File: src/rtl/instr_fetch_unit.sv
// Instruction fetch unit: owns the PC, fetches over req/gnt/rvalid and hands one
// instruction at a time to decode/execute with a valid/ready handshake.
module instr_fetch_unit #(
  parameter int unsigned            XLEN           = 32,
  parameter logic [XLEN-1:0]        RESET_PC       = '0,
  parameter logic [31:0]            NOP_INSTR      = 32'h0000_0013,
  parameter int unsigned            TIMEOUT_CYCLES = 64
) (
  input  logic            clk,
  input  logic            rst,
  output logic            imem_req,
  output logic [XLEN-1:0] imem_addr,
  input  logic            imem_gnt,
  input  logic            imem_rvalid,
  input  logic [31:0]     imem_rdata,
  output logic [31:0]     instr,
  output logic [XLEN-1:0] pc,
  output logic            instr_valid,
  input  logic            instr_ready,
  input  logic            branch_taken,
  input  logic [XLEN-1:0] branch_target,
  input  logic            flush,
  input  logic [XLEN-1:0] flush_pc,
  output logic            fetch_fault,
  output logic [1:0]      fault_cause
);

  localparam int unsigned CW = $clog2(TIMEOUT_CYCLES + 1);
  localparam logic [CW-1:0] CNT_LAST = CW'(TIMEOUT_CYCLES - 1);
  localparam logic [1:0] CAUSE_NONE     = 2'b00;
  localparam logic [1:0] CAUSE_MISALIGN = 2'b01;
  localparam logic [1:0] CAUSE_TIMEOUT  = 2'b10;

  typedef enum logic [1:0] {S_FETCH, S_WAIT, S_VALID, S_FAULT} state_e;

  state_e          state_q, state_d;
  logic [XLEN-1:0] pc_q, pc_d;
  logic [31:0]     instr_q, instr_d;
  logic            valid_q, valid_d;
  logic [1:0]      cause_q, cause_d;
  logic [CW-1:0]   cnt_q, cnt_d;
  logic            discard_q, discard_d;

  logic [XLEN-1:0] retire_pc;
  logic            flush_mis;
  logic            timeout;

  assign retire_pc = branch_taken ? branch_target : pc_q + XLEN'(4);
  assign flush_mis = (flush_pc[1:0] != 2'b00);
  assign timeout   = (cnt_q == CNT_LAST);

  // State register
  always_ff @(posedge clk or posedge rst) begin
    if (rst) begin
      state_q   <= S_FETCH;
      pc_q      <= RESET_PC;
      instr_q   <= NOP_INSTR;
      valid_q   <= 1'b0;
      cause_q   <= CAUSE_NONE;
      cnt_q     <= '0;
      discard_q <= 1'b0;
    end else begin
      state_q   <= state_d;
      pc_q      <= pc_d;
      instr_q   <= instr_d;
      valid_q   <= valid_d;
      cause_q   <= cause_d;
      cnt_q     <= cnt_d;
      discard_q <= discard_d;
    end
  end

  // Next-state logic; flush outranks retire, misaligned redirects fault immediately
  always_comb begin
    state_d   = state_q;
    pc_d      = pc_q;
    instr_d   = instr_q;
    valid_d   = valid_q;
    cause_d   = cause_q;
    cnt_d     = cnt_q;
    discard_d = discard_q;

    unique case (state_q)
      S_FETCH: begin
        if (flush) begin
          pc_d = flush_pc;
          if (flush_mis) begin
            state_d = S_FAULT;
            cause_d = CAUSE_MISALIGN;
          end else if (imem_gnt) begin
            // Request accepted with the old address: its data must be dropped
            state_d   = S_WAIT;
            cnt_d     = '0;
            discard_d = 1'b1;
          end
        end else if (imem_gnt) begin
          state_d   = S_WAIT;
          cnt_d     = '0;
          discard_d = 1'b0;
        end
      end

      S_WAIT: begin
        if (flush && flush_mis) begin
          pc_d      = flush_pc;
          state_d   = S_FAULT;
          cause_d   = CAUSE_MISALIGN;
          discard_d = 1'b0;
        end else if (flush) begin
          pc_d = flush_pc;
          if (imem_rvalid) begin
            state_d   = S_FETCH;
            discard_d = 1'b0;
          end else if (timeout) begin
            state_d = S_FAULT;
            cause_d = CAUSE_TIMEOUT;
          end else begin
            discard_d = 1'b1;
            cnt_d     = cnt_q + CW'(1);
          end
        end else if (imem_rvalid) begin
          if (discard_q) begin
            state_d   = S_FETCH;
            discard_d = 1'b0;
          end else begin
            state_d = S_VALID;
            instr_d = imem_rdata;
            valid_d = 1'b1;
          end
        end else if (timeout) begin
          state_d = S_FAULT;
          cause_d = CAUSE_TIMEOUT;
        end else begin
          cnt_d = cnt_q + CW'(1);
        end
      end

      S_VALID: begin
        if (flush || instr_ready) begin
          pc_d    = flush ? flush_pc : retire_pc;
          instr_d = NOP_INSTR;
          valid_d = 1'b0;
          if (flush ? flush_mis : (retire_pc[1:0] != 2'b00)) begin
            state_d = S_FAULT;
            cause_d = CAUSE_MISALIGN;
          end else begin
            state_d = S_FETCH;
          end
        end
      end

      S_FAULT: begin
      end

      default: state_d = S_FAULT;
    endcase
  end

  assign imem_req    = (state_q == S_FETCH) & ~rst;
  assign imem_addr   = {pc_q[XLEN-1:2], 2'b00};
  assign instr       = instr_q;
  assign pc          = pc_q;
  assign instr_valid = valid_q;
  assign fetch_fault = (state_q == S_FAULT);
  assign fault_cause = cause_q;

endmodule
File: config.mk
export PLATFORM = asap7
export DESIGN_NAME = instr_fetch_unit
export DESIGN_NICKNAME = d
export VERILOG_FILES = /design/src/rtl/instr_fetch_unit.sv
export SDC_FILE = /design/constraint.sdc
export NUM_CORES = 1
export LEC_CHECK = 0
export BUFFER_PORTS_ARGS = -buffer_cell BUFx2_ASAP7_75t_R
export CORE_UTILIZATION = 35
export CORNER = TC
export CTS_BUF_LIST = BUFx2_ASAP7_75t_R BUFx4_ASAP7_75t_R BUFx8_ASAP7_75t_R
export CTS_CLUSTER_DIAMETER = 50
export DETAILED_ROUTE_END_ITERATION = 7
export GPL_ROUTABILITY_DRIVEN = 0
export PLACE_DENSITY = 0.65
export SETUP_SLACK_MARGIN = 50.0
export SYNTH_ARGS = -nofsm -noshare
export SYNTH_HDL_FRONTEND = slang
export SYNTH_SLANG_ARGS = --single-unit
File: constraint.sdc
# times in ps, capacitances in fF
create_clock -name clk -period 430 [get_ports clk]
set_clock_uncertainty 5 [all_clocks]
set_input_delay 0 -clock clk [delete_from_list [all_inputs] [get_ports clk]]
set_output_delay 0 -clock clk [all_outputs]
set_load 3 [all_outputs]
File: asap7_excerpts/config.mk
# From asap7/config.mk (excerpt)
# A value set with ?= is a default, which the design's own settings replace.
export DONT_USE_CELLS          = *x1p*_ASAP7* *xp*_ASAP7*
export DONT_USE_CELLS          += SDF* ICG*
export MIN_ROUTING_LAYER       ?= M2
export MIN_CLK_ROUTING_LAYER   ?= M4
export MAX_ROUTING_LAYER       ?= M7
File: asap7_excerpts/tech.lef
# From asap7/lef/asap7_tech_1x_201209.lef (excerpt)
LAYER M2
  TYPE ROUTING ;
  DIRECTION HORIZONTAL ;
  WIDTH 0.018 ;
  PITCH 0.045 0.036 ;
END M2
LAYER M3
  TYPE ROUTING ;
  DIRECTION VERTICAL ;
  PITCH 0.036 ;
  WIDTH 0.018 ;
END M3
LAYER M4
  TYPE ROUTING ;
  DIRECTION HORIZONTAL ;
  PITCH 0.048 ;
  WIDTH 0.024 ;
END M4
LAYER M5
  TYPE ROUTING ;
  DIRECTION VERTICAL ;
  PITCH 0.048 ;
  WIDTH 0.024 ;
END M5
LAYER M6
  TYPE ROUTING ;
  DIRECTION HORIZONTAL ;
  PITCH 0.064 ;
  WIDTH 0.032 ;
END M6
LAYER M7
  TYPE ROUTING ;
  DIRECTION VERTICAL ;
  PITCH 0.064 ;
  WIDTH 0.032 ;
  TYPE ROUTING ;
  DIRECTION VERTICAL ;
END M7
# From asap7/lef/asap7sc7p5t_28_R_1x_220121a.lef (excerpt)
SITE asap7sc7p5t
  CLASS CORE ;
  SIZE 0.054 BY 0.270 ;
END asap7sc7p5t
File: asap7_excerpts/setRC.tcl
# From asap7/setRC.tcl (excerpt)
# kohm/um and fF/um, for estimates until the routed wires are extracted.
set_layer_rc -layer M2 -resistance 4.62311E-02 -capacitance 1.84542E-01
set_layer_rc -layer M3 -resistance 3.63251E-02 -capacitance 1.53955E-01
set_layer_rc -layer M4 -resistance 2.03083E-02 -capacitance 1.89434E-01
set_layer_rc -layer M5 -resistance 1.93005E-02 -capacitance 1.71593E-01
set_layer_rc -layer M6 -resistance 1.18619E-02 -capacitance 1.76146E-01
set_layer_rc -layer M7 -resistance 1.25311E-02 -capacitance 1.47030E-01
set_wire_rc -signal -resistance 3.23151E-02 -capacitance 1.73323E-01
set_wire_rc -clock -resistance 5.13971E-02 -capacitance 1.44549E-01
File: asap7_excerpts/cells.lib
/* An excerpt, not the whole library; the values are those that the flow read. Cells: for some kinds
   of gate, the type with the most total area after synthesis of the first run. It also covers part
   of the worst setup path after synthesis of the first run. Delay tables are given for some arcs of
   that path, cut to the rows and columns near its slews and loads. Of an arc's conditions, only
   those that set its delay on the path are kept. Units and nominal conditions, the same in each
   file, are given once. Other cells, attributes and tables are omitted. */
/* asap7/lib/NLDM/asap7sc7p5t_AO_RVT_TT_nldm_211120.lib.gz */
library (asap7sc7p5t_AO_RVT_TT_nldm_211120) {
  delay_model : table_lookup;
  capacitive_load_unit (1,ff);
  leakage_power_unit : "1pW";
  time_unit : "1ps";
  voltage_unit : "1V";
  input_threshold_pct_fall : 50;
  input_threshold_pct_rise : 50;
  nom_temperature : 25;
  nom_voltage : 0.7;
  output_threshold_pct_fall : 50;
  output_threshold_pct_rise : 50;
  slew_lower_threshold_pct_fall : 10;
  slew_lower_threshold_pct_rise : 10;
  slew_upper_threshold_pct_fall : 90;
  slew_upper_threshold_pct_rise : 90;
  operating_conditions (PVT_0P7V_25C) {
    process : 1;
    temperature : 25;
    voltage : 0.7;
  }
  lu_table_template (delay_template_7x7_x1) {
    variable_1 : input_net_transition;
    variable_2 : total_output_net_capacitance;
  }
  cell (AO21x1_ASAP7_75t_R) {
    area : 0.08748;
    leakage_power () {
      value : 121.333;
    }
    pin (Y) {
      direction : output;
      function : "(A1 * A2) + (B)";
    }
    pin (A1) {
      direction : input;
      capacitance : 0.556025;
    }
    pin (A2) {
      direction : input;
      capacitance : 0.57002;
    }
    pin (B) {
      direction : input;
      capacitance : 0.570737;
    }
  }
  cell (AOI221x1_ASAP7_75t_R) {
    area : 0.20412;
    pin (Y) {
      direction : output;
      function : "(!A1 * !B1 * !C) + (!A1 * !B2 * !C) + (!A2 * !B1 * !C) + (!A2 * !B2 * !C)";
      timing () {
        related_pin : "C";
        timing_sense : negative_unate;
        timing_type : combinational;
        when : "(A1 * !A2 * B1 * !B2)";
        cell_rise (delay_template_7x7_x1) {
          index_1 ("10, 20");
          index_2 ("0.72, 1.44");
          values ( \
            "13.8615, 18.1556", \
            "16.8698, 21.1048" \
          );
        }
      }
    }
    pin (A1) {
      direction : input;
      capacitance : 0.882277;
    }
    pin (A2) {
      direction : input;
      capacitance : 0.835462;
    }
    pin (B1) {
      direction : input;
      capacitance : 0.88196;
    }
    pin (B2) {
      direction : input;
      capacitance : 0.841105;
    }
    pin (C) {
      direction : input;
      capacitance : 0.869254;
    }
  }
}
/* asap7/lib/NLDM/asap7sc7p5t_INVBUF_RVT_TT_nldm_220122.lib.gz */
library (asap7sc7p5t_INVBUF_RVT_TT_nldm_211120) {
  lu_table_template (delay_template_7x7_x1) {
    variable_1 : input_net_transition;
    variable_2 : total_output_net_capacitance;
  }
  cell (BUFx2_ASAP7_75t_R) {
    area : 0.0729;
    leakage_power () {
      value : 136.426;
    }
    pin (Y) {
      direction : output;
      function : "A";
    }
    pin (A) {
      direction : input;
      capacitance : 0.534279;
    }
  }
  cell (BUFx6f_ASAP7_75t_R) {
    area : 0.1458;
    pin (Y) {
      direction : output;
      function : "A";
      timing () {
        related_pin : "A";
        timing_sense : positive_unate;
        timing_type : combinational;
        cell_fall (delay_template_7x7_x1) {
          index_1 ("20, 40, 80");
          index_2 ("5.76, 11.52");
          values ( \
            "23.4789, 27.2467", \
            "29.6023, 33.501", \
            "38.1133, 42.1747" \
          );
        }
      }
    }
    pin (A) {
      direction : input;
      capacitance : 1.20287;
    }
  }
}
/* asap7/lib/NLDM/asap7sc7p5t_OA_RVT_TT_nldm_211120.lib.gz */
library (asap7sc7p5t_OA_RVT_TT_nldm_211120) {
  lu_table_template (delay_template_7x7_x1) {
    variable_1 : input_net_transition;
    variable_2 : total_output_net_capacitance;
  }
  cell (OA211x2_ASAP7_75t_R) {
    area : 0.11664;
    pin (Y) {
      direction : output;
      function : "(A1 * B * C) + (A2 * B * C)";
      timing () {
        related_pin : "B";
        timing_sense : positive_unate;
        timing_type : combinational;
        when : "(A1 * A2 * C)";
        cell_fall (delay_template_7x7_x1) {
          index_1 ("10, 20");
          index_2 ("1.44, 2.88");
          values ( \
            "36.8354, 40.8781", \
            "40.1358, 44.159" \
          );
        }
      }
    }
    pin (A1) {
      direction : input;
      capacitance : 0.488092;
    }
    pin (A2) {
      direction : input;
      capacitance : 0.516908;
    }
    pin (B) {
      direction : input;
      capacitance : 0.393812;
    }
    pin (C) {
      direction : input;
      capacitance : 0.404454;
    }
  }
}
/* asap7/lib/NLDM/asap7sc7p5t_SEQ_RVT_TT_nldm_220123.lib */
library (asap7sc7p5t_SEQ_RVT_TT_nldm_220123) {
  cell (DFFASRHQNx1_ASAP7_75t_R) {
    area : 0.37908;
    leakage_power () {
      value : 288.555;
    }
    pin (QN) {
      direction : output;
      function : "IQN";
    }
    pin (CLK) {
      direction : input;
      capacitance : 0.462899;
    }
    pin (D) {
      direction : input;
      capacitance : 0.561679;
    }
    pin (RESETN) {
      direction : input;
      capacitance : 0.73979;
    }
    pin (SETN) {
      direction : input;
      capacitance : 1.07945;
    }
    ff (IQN,IQNN) {
      clear : "!SETN";
      clocked_on : "CLK";
      next_state : "!D";
      preset : "!RESETN";
    }
  }
}
/* asap7/lib/NLDM/asap7sc7p5t_SIMPLE_RVT_TT_nldm_211120.lib.gz */
library (asap7sc7p5t_SIMPLE_RVT_TT_nldm_211120) {
  lu_table_template (delay_template_7x7_x1) {
    variable_1 : input_net_transition;
    variable_2 : total_output_net_capacitance;
  }
  cell (OR3x2_ASAP7_75t_R) {
    area : 0.10206;
    pin (Y) {
      direction : output;
      function : "(A) + (B) + (C)";
      timing () {
        related_pin : "B";
        timing_sense : positive_unate;
        timing_type : combinational;
        cell_fall (delay_template_7x7_x1) {
          index_1 ("20, 40");
          index_2 ("1.44, 2.88, 5.76, 11.52");
          values ( \
            "37.7936, 41.9452, 48.5763, 59.6367", \
            "42.6835, 46.7935, 53.415, 64.4207" \
          );
        }
      }
    }
    pin (A) {
      direction : input;
      capacitance : 0.59146;
    }
    pin (B) {
      direction : input;
      capacitance : 0.551112;
    }
    pin (C) {
      direction : input;
      capacitance : 0.58047;
    }
  }
}
# [Yosys cells after proc, flatten, opt, wreduce, memory -nomap -nowiden]
# Index checks and enable logic that the tools add are counted.
[classes] n_eq_ne=21 addsub=2 reduce_logical=13 n_mux=56 bitwise_logic=2
[op_table] op="$mux 32" count=10
[op_table] op="$pmux 32 s3" count=1
[op_table] op="$pmux 32 s2" count=1
[op_table] op="$mux 7" count=6
[op_table] op="$mux 2" count=18
[op_table] op="$add 32x3->32 const B" count=1
[op_table] op="$ne 2x2->1 const B" count=10
[op_table] op="$mux 1" count=15
[op_table] op="$ne 3x3->1 const B" count=5
[op_table] op="$pmux 7 s2" count=1
[op_table] op="$pmux 2 s3" count=2
[op_table] op="$reduce_and 6->1" count=2
[op_table] op="$ne 4x4->1 const B" count=2
[op_table] op="$reduce_bool 2->1" count=4
[op_table] op="$add 7x1->7 const B" count=1
[op_table] op="$eq 7x6->1 const B" count=1
[op_table] op="$reduce_and 7->1" count=1
[op_table] op="$reduce_and 5->1" count=1
[op_table] op="$eq 2x2->1 const B" count=2
[op_table] op="$pmux 1 s2" count=2
[op_table] op="$reduce_bool 3->1" count=1
[op_table] op="$eq 2x1->1 const B" count=1
[op_table] op="$logic_not 2->1" count=1
[op_table] op="$reduce_and 2->1" count=1
[op_table] op="4 further kinds" count=4
[word_totals] regBits=77 output_inout_bits=101 input_bits=103 word_cells=101

# [Longest topological paths before layout]
# Gate-level depths: netlist of the first run.
[depth] word_depth=7 mapped_depth=8 depth_no_buf=6

# [Worst setup path before layout of the first run]
# OpenSTA, ideal clock, no wires.
[synth_path] path_kind="reg2reg" start="register pc_q[2], in the netlist pc[2]" end="register pc_q[31], in the netlist pc[31]" stages_incl_launch_ff=8 synth_period_minus_slack_ps=360.0 arrival_time_ps=326.5 slack_ps=70.0 t_required_ps=396.5 path_buffers=1 setup_ps=28.5 cell_sequence="DFFASRHQNx1 -> OR5x1 -> BUFx6f -> OR3x1 -> OR3x2 -> OR5x1 -> OA211x2 -> AOI221x1"
[synth_via] elab_chain_cells=5
[synth_rtl] item="start: declaration" line="37" rtl="logic [XLEN-1:0] pc_q, pc_d;"
[synth_rtl] item="start signal: assignment" line="64" rtl="pc_q <= pc_d;"
[synth_rtl] item="$add 32x3->32" line="48" rtl="assign retire_pc = branch_taken ? branch_target : pc_q + XLEN'(4);"
[synth_rtl] item="$mux 32" line="48"
[synth_rtl] item="$mux 32" line="140" rtl="pc_d = flush ? flush_pc : retire_pc;"
[synth_rtl] item="$mux 32" line="139" rtl="if (flush || instr_ready) begin"
[synth_rtl] item="$pmux 32 s3" line="83" rtl="unique case (state_q)"
# No other way between the ends. The select of a mux whose other input is x is not followed.
# A chain may end at the register's enable or synchronous reset.

# [Worst setup path in the final report of the first run]
[layout_path] start="register pc_q[23], in the netlist pc[23]" end="register pc_q[31], in the netlist pc[31]"
# Same word-level chain as after synthesis.

# [The excerpt's cells in the synthesized netlist of the first run]
[synth_cell_usage] lib_cell="DFFASRHQNx1" count=77 area_um2=29.189
[synth_cell_usage] lib_cell="AO21x1" count=62 area_um2=5.424
[synth_cell_usage] lib_cell="BUFx2" count=64 area_um2=4.666
[synth_cell_usage] lib_cell="OA211x2" count=11 area_um2=1.283
[synth_cell_usage] lib_cell="BUFx6f" count=2 area_um2=0.292
[synth_cell_usage] lib_cell="AOI221x1" count=1 area_um2=0.204
[synth_cell_usage] lib_cell="OR3x2" count=1 area_um2=0.102
[synth_cell_usage] lib_cell="other types (27)" count=339 area_um2=31.070
[synth_cell_usage] lib_cell="total" count=557 area_um2=72.229

# [Cell delays on the worst setup path before layout of the first run]
# OpenSTA, ideal clock, no wires.
[synth_path_start] path_kind="reg2reg" launch_clk_at_ps=0.0
[synth_path_arcs] lib_cell="DFFASRHQNx1" arc="CLK to QN" edges="rise to fall" in_slew_ps=0.0 load_fF=4.70 arc_delay_ps=74.0
[synth_path_arcs] lib_cell="OR5x1" arc="A to Y" edges="fall to fall" in_slew_ps=49.7 load_fF=1.20 arc_delay_ps=50.2
[synth_path_arcs] lib_cell="BUFx6f" arc="A to Y" edges="fall to fall" in_slew_ps=20.1 load_fF=6.14 arc_delay_ps=23.8
[synth_path_arcs] lib_cell="OR3x1" arc="A to Y" edges="fall to fall" in_slew_ps=11.8 load_fF=2.22 arc_delay_ps=34.1
[synth_path_arcs] lib_cell="OR3x2" arc="B to Y" edges="fall to fall" in_slew_ps=22.0 load_fF=4.72 arc_delay_ps=46.7
[synth_path_arcs] lib_cell="OR5x1" arc="E to Y" edges="fall to fall" in_slew_ps=25.8 load_fF=0.39 arc_delay_ps=47.3
[synth_path_arcs] lib_cell="OA211x2" arc="B to Y" edges="fall to fall" in_slew_ps=13.8 load_fF=0.87 arc_delay_ps=36.5
[synth_path_arcs] lib_cell="AOI221x1" arc="C to Y" edges="fall to rise" in_slew_ps=13.6 load_fF=0.56 arc_delay_ps=14.0
[synth_capture] arrival_time_ps=326.5 t_required_ps=396.5 slack_ps=70.0

==> impl_metrics.toml, run 1 <==
[sta]
rsz0062_at_grt = "false"
setup_slack_ps = 54.3
max_freq_mhz = 2660
finalCritPeriodShare_pct = 87.4
setup_tns_ps = 0
min_period_ps = 376
slew_violations = 0
max_slew_margin_pct = 49.8
setup_violations = 0
final_hold_viol_count = 0
worst_pin_slew_ps = 161

[clock_network]
clkSlewWorstSetupHoldPaths_ps = 25
tritoncts = "built"
cts_buffer_depth = 2
cts.sinks = 77
cts-root-buf = "BUFx4"
numCtsBuffers = 9
clock_latency_ps = 64
ctsHtreeMaxLevel = 3
ctsResizeCount = 0

[synth]
synth_xor_area_share_pct = 1.80
yosysSeqAreaShare_pct = 40.4
synth_cells = 557
synth_comb_area_leader = "compound AO/OA/AOI/OAI gates"
async_flop_share_pct = 100
ys_types = 34
ys_ff_latch = 77
synth_area_leaders = "DFFASRHQNx1 (40%), AO21x1 (7.5%), BUFx2 (6.5%)"
yosysWarnings = 1
synth_area_um2 = 72.2
yosys-top-cells-count = "INVx1 (83), DFFASRHQNx1 (77), BUFx2 (64)"
yosysTopAreaCell = "DFFASRHQNx1"
synth_simple_gate_area_share_pct = 19.2
synthAdderAreaFrac_pct = 0
avgSynthCellArea_um2 = 0.130
synth_compound_gate_area_share_pct = 26.6
yosysTopAreaCellShare_pct = 40.4
synth_ff_type = "DFFASRHQNx1"
synth.most_common_cell = "INVx1"

[place]
dp.cells = 887
io_buffers = 201
place_hpwl_um = 1550
place_area_um2 = 89.6
pre_cts_ws_ps = 69.7

[grt]
grt_max_degree = 34
grtUsageTotal_pct = 9.81
grt_pass1_vias = 6886
overflow = 0
grt_pass1_wl_um = 3350

[drt]
wl_per_cell_um = 1.98
wirelength_um = 2220
ant_nets = 0
vias = 7324
dr.pass1.iters = 4
viasPerCell = 6.51
drc = 0
drtIter0Drc = 162

[status]
outcome = "completed"

[floorplan]
dieWidth_um = 16.4
initial_core_util_pct = 36.0
rows = 52
io_pins = 204
core-area_um2 = 201
dieArea_um2 = 268
die_h_um = 16.4

[worst_setup_path]
worst-endpoint-required_ps = 472
crit_fanout = 6
worst_path_max_delay_cell = "DFFASRHQNx1"
path_cells = "OR5x1 > OR4x1 > OR3x2 > OR5x1 > OA211x2 > AOI221x1 > BUFx2"
cp-end-kind = "flip-flop"
crit_top_cell = "OR5x1"
critical_path.max_stage_delay_ps = 77
criticalPathCategory = "reg -> reg"
crit_family = "simple AND/OR/NAND/NOR gates"
worstPathArrival_ps = 418
startpoint_type = "flip-flop"
path_buf_inv = 1

[layout]
n_fill_cell = 1148
stdcell_area_um2 = 108
stdcell_count = 1125
areaGrowthSynthToFinish_pct = 49.2
diodes = 0
final_layout_size_suffix_gt1_share_pct = 54.2
finalNetCount = 1119

[power_and_ir_drop]
peakVddDrop_mv = 2.61
power_per_cell_area_nw_per_um2 = 7900
p_leak_nw = 90.7

[flow_run]
maxCapViolCount = 0

[min_path]
hold_class = "in -> reg"
layout by cell type (no fill, tap or decap), drive strengths merged:
master / Yosys / layout
BUF: 66 / 450
INV: 83 / 86
DFFASRHQN: 77 / 77
TIEHI: 1 / 77
AO21: 62 / 62
AND3: 47 / 47
OA21: 38 / 38
OR3: 25 / 25
AND2: 15 / 15
AO221: 15 / 15
NOR2: 14 / 14
OR4: 13 / 13
OAI21: 12 / 12
OR2: 12 / 12
OA211: 11 / 11
NAND2: 9 / 9
AO222: 9 / 9
AOI21: 8 / 8
OR5: 6 / 6
AO22: 6 / 6
XNOR2: 6 / 6
OA222: 5 / 5
AO32: 4 / 4
NOR3: 3 / 3
XOR2: 2 / 2
NAND3: 2 / 2
AND4: 2 / 2
TIELO: 1 / 2
OA31: 1 / 1
AND5: 1 / 1
AOI221: 1 / 1
cells by family (layout without fill, tap and decap cells):
| family | count (synthesis) | count (layout) |
|---|---|---|
| DFF | 77 | 77 |
| AOI/OAI and AO/OA | 172 | 172 |
| and+or+nand+nor | 149 | 149 |
| other | 2 | 79 |
| xor gates and xnor gates | 8 | 8 |
| buffers and inverters | 149 | 536 |
layout make-up:
type	count	area (um2)	area share, %
multi-input combinational	329	34.4	31.9
clock inverter	3	0.219	0.203
clock buffer	13	1.52	1.41
inverter	83	3.65	3.38
tie	79	3.46	3.21
tap	104	3.03	2.81
sequential	77	29.2	27.1
timing repair buffer	437	32.3	30.0
worst min-delay path: cells and delay by family:
family          cells  cell delay (ps)
simple gates        2               34
compound gates      1               16
buf+inv             2               39
path summary, 6_finish.rpt:
| path | startpoint | endpoint | slack, ps | cells past startpoint |
|---|---|---|---|---|
| min in group asynchronous | rst | pc[27] | 8 | 5 |
| worst min-delay path | imem_rvalid | cnt_q[0] | 3 | 5 |
| max in group asynchronous | rst | cnt_q[6] | 298 | 6 |
| worst min register to register | cnt_q[5] | cnt_q[5] | 50 | 1 |
| worst max-delay path | pc[23] | pc[31] | 54 | 7 |
| worst max register to register | pc[23] | pc[31] | 54 | 7 |
flip-flops by register name, indices dropped and copies added (netlist names):
| signal | count |
|---|---|
| instr | 32 |
| pc | 32 |
| cnt_q | 7 |
| fault_cause | 2 |
| state_q | 2 |
| discard_q | 1 |
| instr_valid | 1 |
power by group:
part	switching (mW)	leakage [nW]	internal [mW]
Combinational	0.215	76.3	0.208
Clock	0.0743	2.09	0.0657
Sequential	0.0519	12.3	0.237
Total	0.341	90.7	0.510
what timing repair did:
item / in CTS / in global routing
hold endpoints to repair: 106 / 26
setup buffers: 0 / 10
setup endpoints to repair: 0 / 2
hold buffers: 182 / 30
metal layers:
| layer | vias to the layer above | GRT usage (%) | wire, um |
|---|---|---|---|
| M1 | 2760 | - | - |
| M5 | 2 | 5.04 | 172 |
| M7 | - | 0 | 0 |
| M2 | 3855 | 20.6 | 751 |
| M3 | 527 | 20.1 | 1090 |
| M4 | 178 | 2.36 | 204 |
| M6 | 2 | 0 | 0 |
through the flow:
stage / power (mW) / utilization [%] / hold WS (ps)
after global routing: 0.881 / 53.6 / 0.0321
final: 0.852 / 53.6 / 3.04
after global placement: 0.658 / 44.6 / 23.2
after detailed placement: 0.659 / 44.6 / 23.3
after CTS: 0.838 / 52.1 / -28.3
after floorplan: 0.560 / - / 5.67
Note: power is estimated with default switching activity, not from simulation.
==> run 2, diff against run 1 <==
- CAP_MARGIN: unset -> 10
- CORE_ASPECT_RATIO: unset -> 1.1
- CTS_CLUSTER_SIZE: unset -> 25
==> run 2 against run 1 <==
  * The run now ends with hold timing unresolved
  * Core utilization is 0.48 points lower
  * Design area hardly changed
  * Maximum frequency is 0.35% lower
  * Largest power group unchanged
  * First-iteration DRC count is 14% higher
==> impl_metrics.toml, run 2 (same netlist as run 1, synthesis figures left out) <==
[clock_network]
ctsResizeCount = 0
clock_latency_ps = 65
clkSlewWorstSetupHoldPaths_ps = 27
cts.sinks = 77
cts_buffer_depth = 2
numCtsBuffers = 9
ctsHtreeMaxLevel = 3
cts-root-buf = "BUFx4"
tritoncts = "built"

[drt]
viasPerCell = 6.48
drtIter0Drc = 185
wl_per_cell_um = 1.95
wirelength_um = 2210
vias = 7343
ant_nets = 0
dr.pass1.iters = 4
drc = 0

[power_and_ir_drop]
p_comb_share_pct = 49.6
p_seq_share_pct = 34.3
power_per_cell_area_nw_per_um2 = 7880
total_power_mw = 0.849
internal_power_mw = 0.498
peakVddDrop_mv = 2.79
power_frac_clock_pct = 16.2
p_leak_nw = 90.0
p_sw_share_pct = 41.3
p_switching_mw = 0.351

[floorplan]
die_h_um = 17.1
dieArea_um2 = 268
core-area_um2 = 203
rows = 55
dieWidth_um = 15.7
initial_core_util_pct = 35.6
io_pins = 204

[worst_setup_path]
cp-end-kind = "flip-flop"
path_buf_inv = 1
crit_fanout = 6
worstPathArrival_ps = 422
path_cells = "OR5x1 > OR4x1 > OR3x2 > OR5x1 > OA211x2 > AOI221x1 > BUFx2"
criticalPathCategory = "reg -> reg"
startpoint_type = "flip-flop"
crit_top_cell = "OR5x1"
worst_path_max_delay_cell = "DFFASRHQNx1"
worst-endpoint-required_ps = 475
critical_path.max_stage_delay_ps = 79
crit_family = "simple AND/OR/NAND/NOR gates"

[flow_run]
maxCapViolCount = 0

[sta]
worst_pin_slew_ps = 211
rsz0062_at_grt = "true"
setup_tns_ps = 0
max_slew_margin_pct = 34.1
whs_ps = -1.06
final_hold_viol_count = 1
min_period_ps = 377
finalCritPeriodShare_pct = 87.7
max_freq_mhz = 2650
setup_slack_ps = 53.0
setup_violations = 0
slew_violations = 0

[min_path]
hold_class = "in -> async"

[layout]
regArea_um2 = 29.2
stdcell_count = 1133
layout_common_cells = "BUFx2 (422), INVx1 (82), DFFASRHQNx1 (77), TIEHIx1 (77), AO21x1 (62)"
multi_input_area_um2 = 34.4
finalNetCount = 1121
diodes = 0
areaGrowthSynthToFinish_pct = 49.3
mostFrequentLayoutCell = "BUFx2"
n_fill_cell = 1115
final_layout_size_suffix_gt1_share_pct = 54.3

[status]
outcome = "complete, but fails checks"
violations = "hold timing"

[grt]
grt_max_degree = 42
grt_pass1_vias = 6793
grt_pass1_wl_um = 3280
overflow = 0
grtUsageTotal_pct = 9.61

[place]
place_hpwl_um = 1540
io_buffers = 201
dp.cells = 891
pre_cts_ws_ps = 72.9
## run 2: cell count changes in the layout (fill, tap and decap cells not counted), sizes merged
cell  delta
BUF      -1
INV      +3
## run 2: power groups by stage
stage	combinational [mW]	sequential (mW)	clock (mW)
after CTS	0.403	0.291	0.139
after floorplan	0.272	0.288	0
final	0.421	0.291	0.137
after global placement	0.362	0.295	0
after detailed placement	0.362	0.296	0
after global routing	0.437	0.294	0.145
## run 2: through the flow
step                util, %  area [um2]  hold WS (ps)
floorplan                 -        75.6          5.67
global placement       44.2        89.6          24.5
detailed placement     44.2        89.6          24.0
CTS                    51.5         105         -29.8
global route           53.2         108        -0.757
finish                 53.2         108         -1.06
## run 2: cell type report
cell class,count,share of cell area [%]
tie cells,79,3.20
inverters,83,3.38
repair buffers,439,30.0
flip-flops and latches,77,27.1
well taps,110,2.97
clock inverters,6,0.527
clock buffers,10,1.01
multi-input cells,329,31.9
## run 2: what timing repair did
item                       in CTS  in global routing
setup buffers                   0                  5
setup endpoints to repair       0                  5
hold endpoints to repair      110                 30
hold buffers                  182                 39
## run 2: layer usage
layer | GRT usage [%] | routed length, um
M7 | 0 | 0
M6 | 0 | 0
M5 | 4.83 | 187
M4 | 2.53 | 185
M3 | 19.8 | 1080
M2 | 19.8 | 750
## run 2: path summary, 6_finish.rpt
| kind | end | start | slack, ps | cells past startpoint |
|---|---|---|---|---|
| max in group asynchronous | pc[20] | rst | 290 | 5 |
| setup reg to reg | pc[31] | pc[23] | 53 | 7 |
| hold reg to reg | cnt_q[5] | cnt_q[5] | 50 | 1 |
| setup / recovery | pc[31] | pc[23] | 53 | 7 |
| hold / removal | pc[17] | rst | -1 | 4 |
| min in group clk | pc[8] | branch_target[8] | 2 | 5 |
## run 2: worst register-to-register path: cells and delay by family, from the launching register on
kind                   cells  stage delay, ps
AND/OR/NAND/NOR            4             205
AO/OA/AOI/OAI              2              51
buffers and inverters      1              22
flip-flops                 1              79
==> run 3, diff against run 2 <==
- CORE_ASPECT_RATIO: 1.1 -> 2
==> run 3 against run 2 <==
  * The run now ends clean
  * Die area increased by 1.3%
  * Clock power decreased by 7%
  * Combinational power about the same
  * Global-route usage increased by 0.55 points
  * Wire length increased by 5.3%
  * Critical path depth unchanged
  * Largest power group unchanged
  * Total power decreased by 1.5%
  * Critical path type unchanged
==> impl_metrics.toml, run 3 (same netlist as run 1, synthesis figures left out) <==
[status]
outcome = "completed"

[drt]
drc = 0
ant_nets = 0
wl_m2_um = 695
wl_per_cell_um = 2.00
m3_length_um = 1260
wl_m4_um = 213
vias = 7383
drtIter0Drc = 187
dr.pass1.iters = 4
wirelength_um = 2320
viasPerCell = 6.35

[power_and_ir_drop]
power_frac_clock_pct = 15.3
p_switching_mw = 0.342
peakVddDrop_mv = 2.35
total_power_mw = 0.837
p_sw_share_pct = 40.9
p_leak_nw = 89.2
internal_power_mw = 0.494
power_per_cell_area_nw_per_um2 = 7740
p_seq_share_pct = 34.3
p_comb_share_pct = 50.4

[place]
place_hpwl_um = 1660
io_buffers = 201
pre_cts_ws_ps = 70.5

[layout]
areaGrowthSynthToFinish_pct = 49.7
final_layout_size_suffix_gt1_share_pct = 53.8
mostFrequentLayoutCell = "BUFx2"
diodes = 0
finalNetCount = 1112
layout_common_cells = "BUFx2 (414), INVx1 (82), DFFASRHQNx1 (77), TIEHIx1 (77), AO21x1 (62)"

[floorplan]
die_h_um = 22.3
dieWidth_um = 12.2
dieArea_um2 = 271
core-area_um2 = 202
io_pins = 204
rows = 74
initial_core_util_pct = 35.8

[clock_network]
tritoncts = "built"
ctsResizeCount = 0
ctsHtreeMaxLevel = 3
cts.sinks = 77
cts-root-buf = "BUFx4"
clock_latency_ps = 65
clkSlewWorstSetupHoldPaths_ps = 26
cts_buffer_depth = 2
numCtsBuffers = 9

[sta]
setup_violations = 0
max_slew_margin_pct = 50.7
final_hold_viol_count = 0
finalCritPeriodShare_pct = 87.1
slew_violations = 0
whs_ps = 2.22
worst_pin_slew_ps = 158
max_freq_mhz = 2670
setup_slack_ps = 55.7
setup_tns_ps = 0
rsz0062_at_grt = "true"
min_period_ps = 374

[grt]
overflow = 0
grt_pass1_wl_um = 3530
grt_max_degree = 43
grt_pass1_vias = 7067
grtUsageTotal_pct = 10.2

[worst_setup_path]
reg2reg_slack_ps = 56
r2r-start = "pc[7]"
crit_start = "pc[7]"
crit_fanout = 6
cp-end-kind = "flip-flop"
criticalPathCategory = "reg -> reg"
worst-endpoint-required_ps = 475
worstPathArrival_ps = 420
r2r_cells = 7
r2r-end = "pc[31]"
startpoint_type = "flip-flop"

[min_path]
hold_class = "in -> reg"
min-delay-start = "branch_target[23]"
hold_path_depth = 4
holdPathEnd = "pc[23]"

[flow_run]
maxCapViolCount = 0
-- run 3: cell types whose count changed in the layout (fill, tap and decap cells not counted), moves of 2 or more --
| cell | delta |
|---|---|
| BUFx2 | -8 |
| BUFx3 | +2 |
| INVx2 | +2 |
| INVx5 | -3 |
-- run 3: power by group through the flow --
stage	combinational (mW)	clock (mW)	sequential [mW]
2_1_floorplan	0.272	0	0.288
3_3_place_gp	0.367	0	0.293
3_5_place_dp	0.368	0	0.293
4_1_cts	0.411	0.129	0.288
5_1_grt	0.440	0.135	0.291
6_report	0.422	0.128	0.287
-- run 3: cell type report --
type                            count  area [um2]
Timing Repair Buffer              430        31.6
Multi-Input combinational cell    329        34.4
Fill cell                        1084        93.7
Clock inverter                      4       0.277
Tap cell                          148        4.32
Inverter                           83        3.65
Clock buffer                       12        1.24
Tie cell                           79        3.46
Sequential cell                    77        29.2
-- run 3: worst max-delay path by stage --
stage                     endpoint  slack [ps]  cells after the start
after floorplan             pc[31]          70                      7
after global placement      pc[24]          76                      7
after detailed placement    pc[24]          71                      7
after CTS                   pc[31]          54                      7
after global routing        pc[31]          48                      7
final                       pc[31]          56                      7
-- run 3: repair_timing --
action,4_1_cts,5_1_grt
setup buffers,0,3
hold endpoints to repair,110,19
endpoints found under the setup margin,0,4
hold buffers,190,21
-- run 3: critical path, stage by stage (launching register included) --
cell         delay (ps)
DFFASRHQNx1          78
OR3x1                49
OR3x1                50
OR3x2                52
OR5x1                49
OA211x2              38
AOI221x1             15
BUFx2                22
-- run 3: metrics by stage --
stage | instances | instance area (um2) | utilization, %
after detailed placement | 932 | 90.9 | 45.1
after global routing | 1162 | 108 | 53.6
after floorplan | 634 | 75.6 | -
after CTS | 1138 | 106 | 52.7
after global placement | 932 | 90.9 | 45.1
final | 1162 | 108 | 53.6
-- run 3: metal layers --
layer / up-vias / share of wire (%) / global-route usage (%)
M7: - / 0 / 0
M6: 0 / 0 / 0
M5: 0 / 6.4 / 4.97
M4: 137 / 9.2 / 2.33
M3: 557 / 54 / 23.1
M2: 3943 / 30 / 18.6
M1: 2746 / - / -
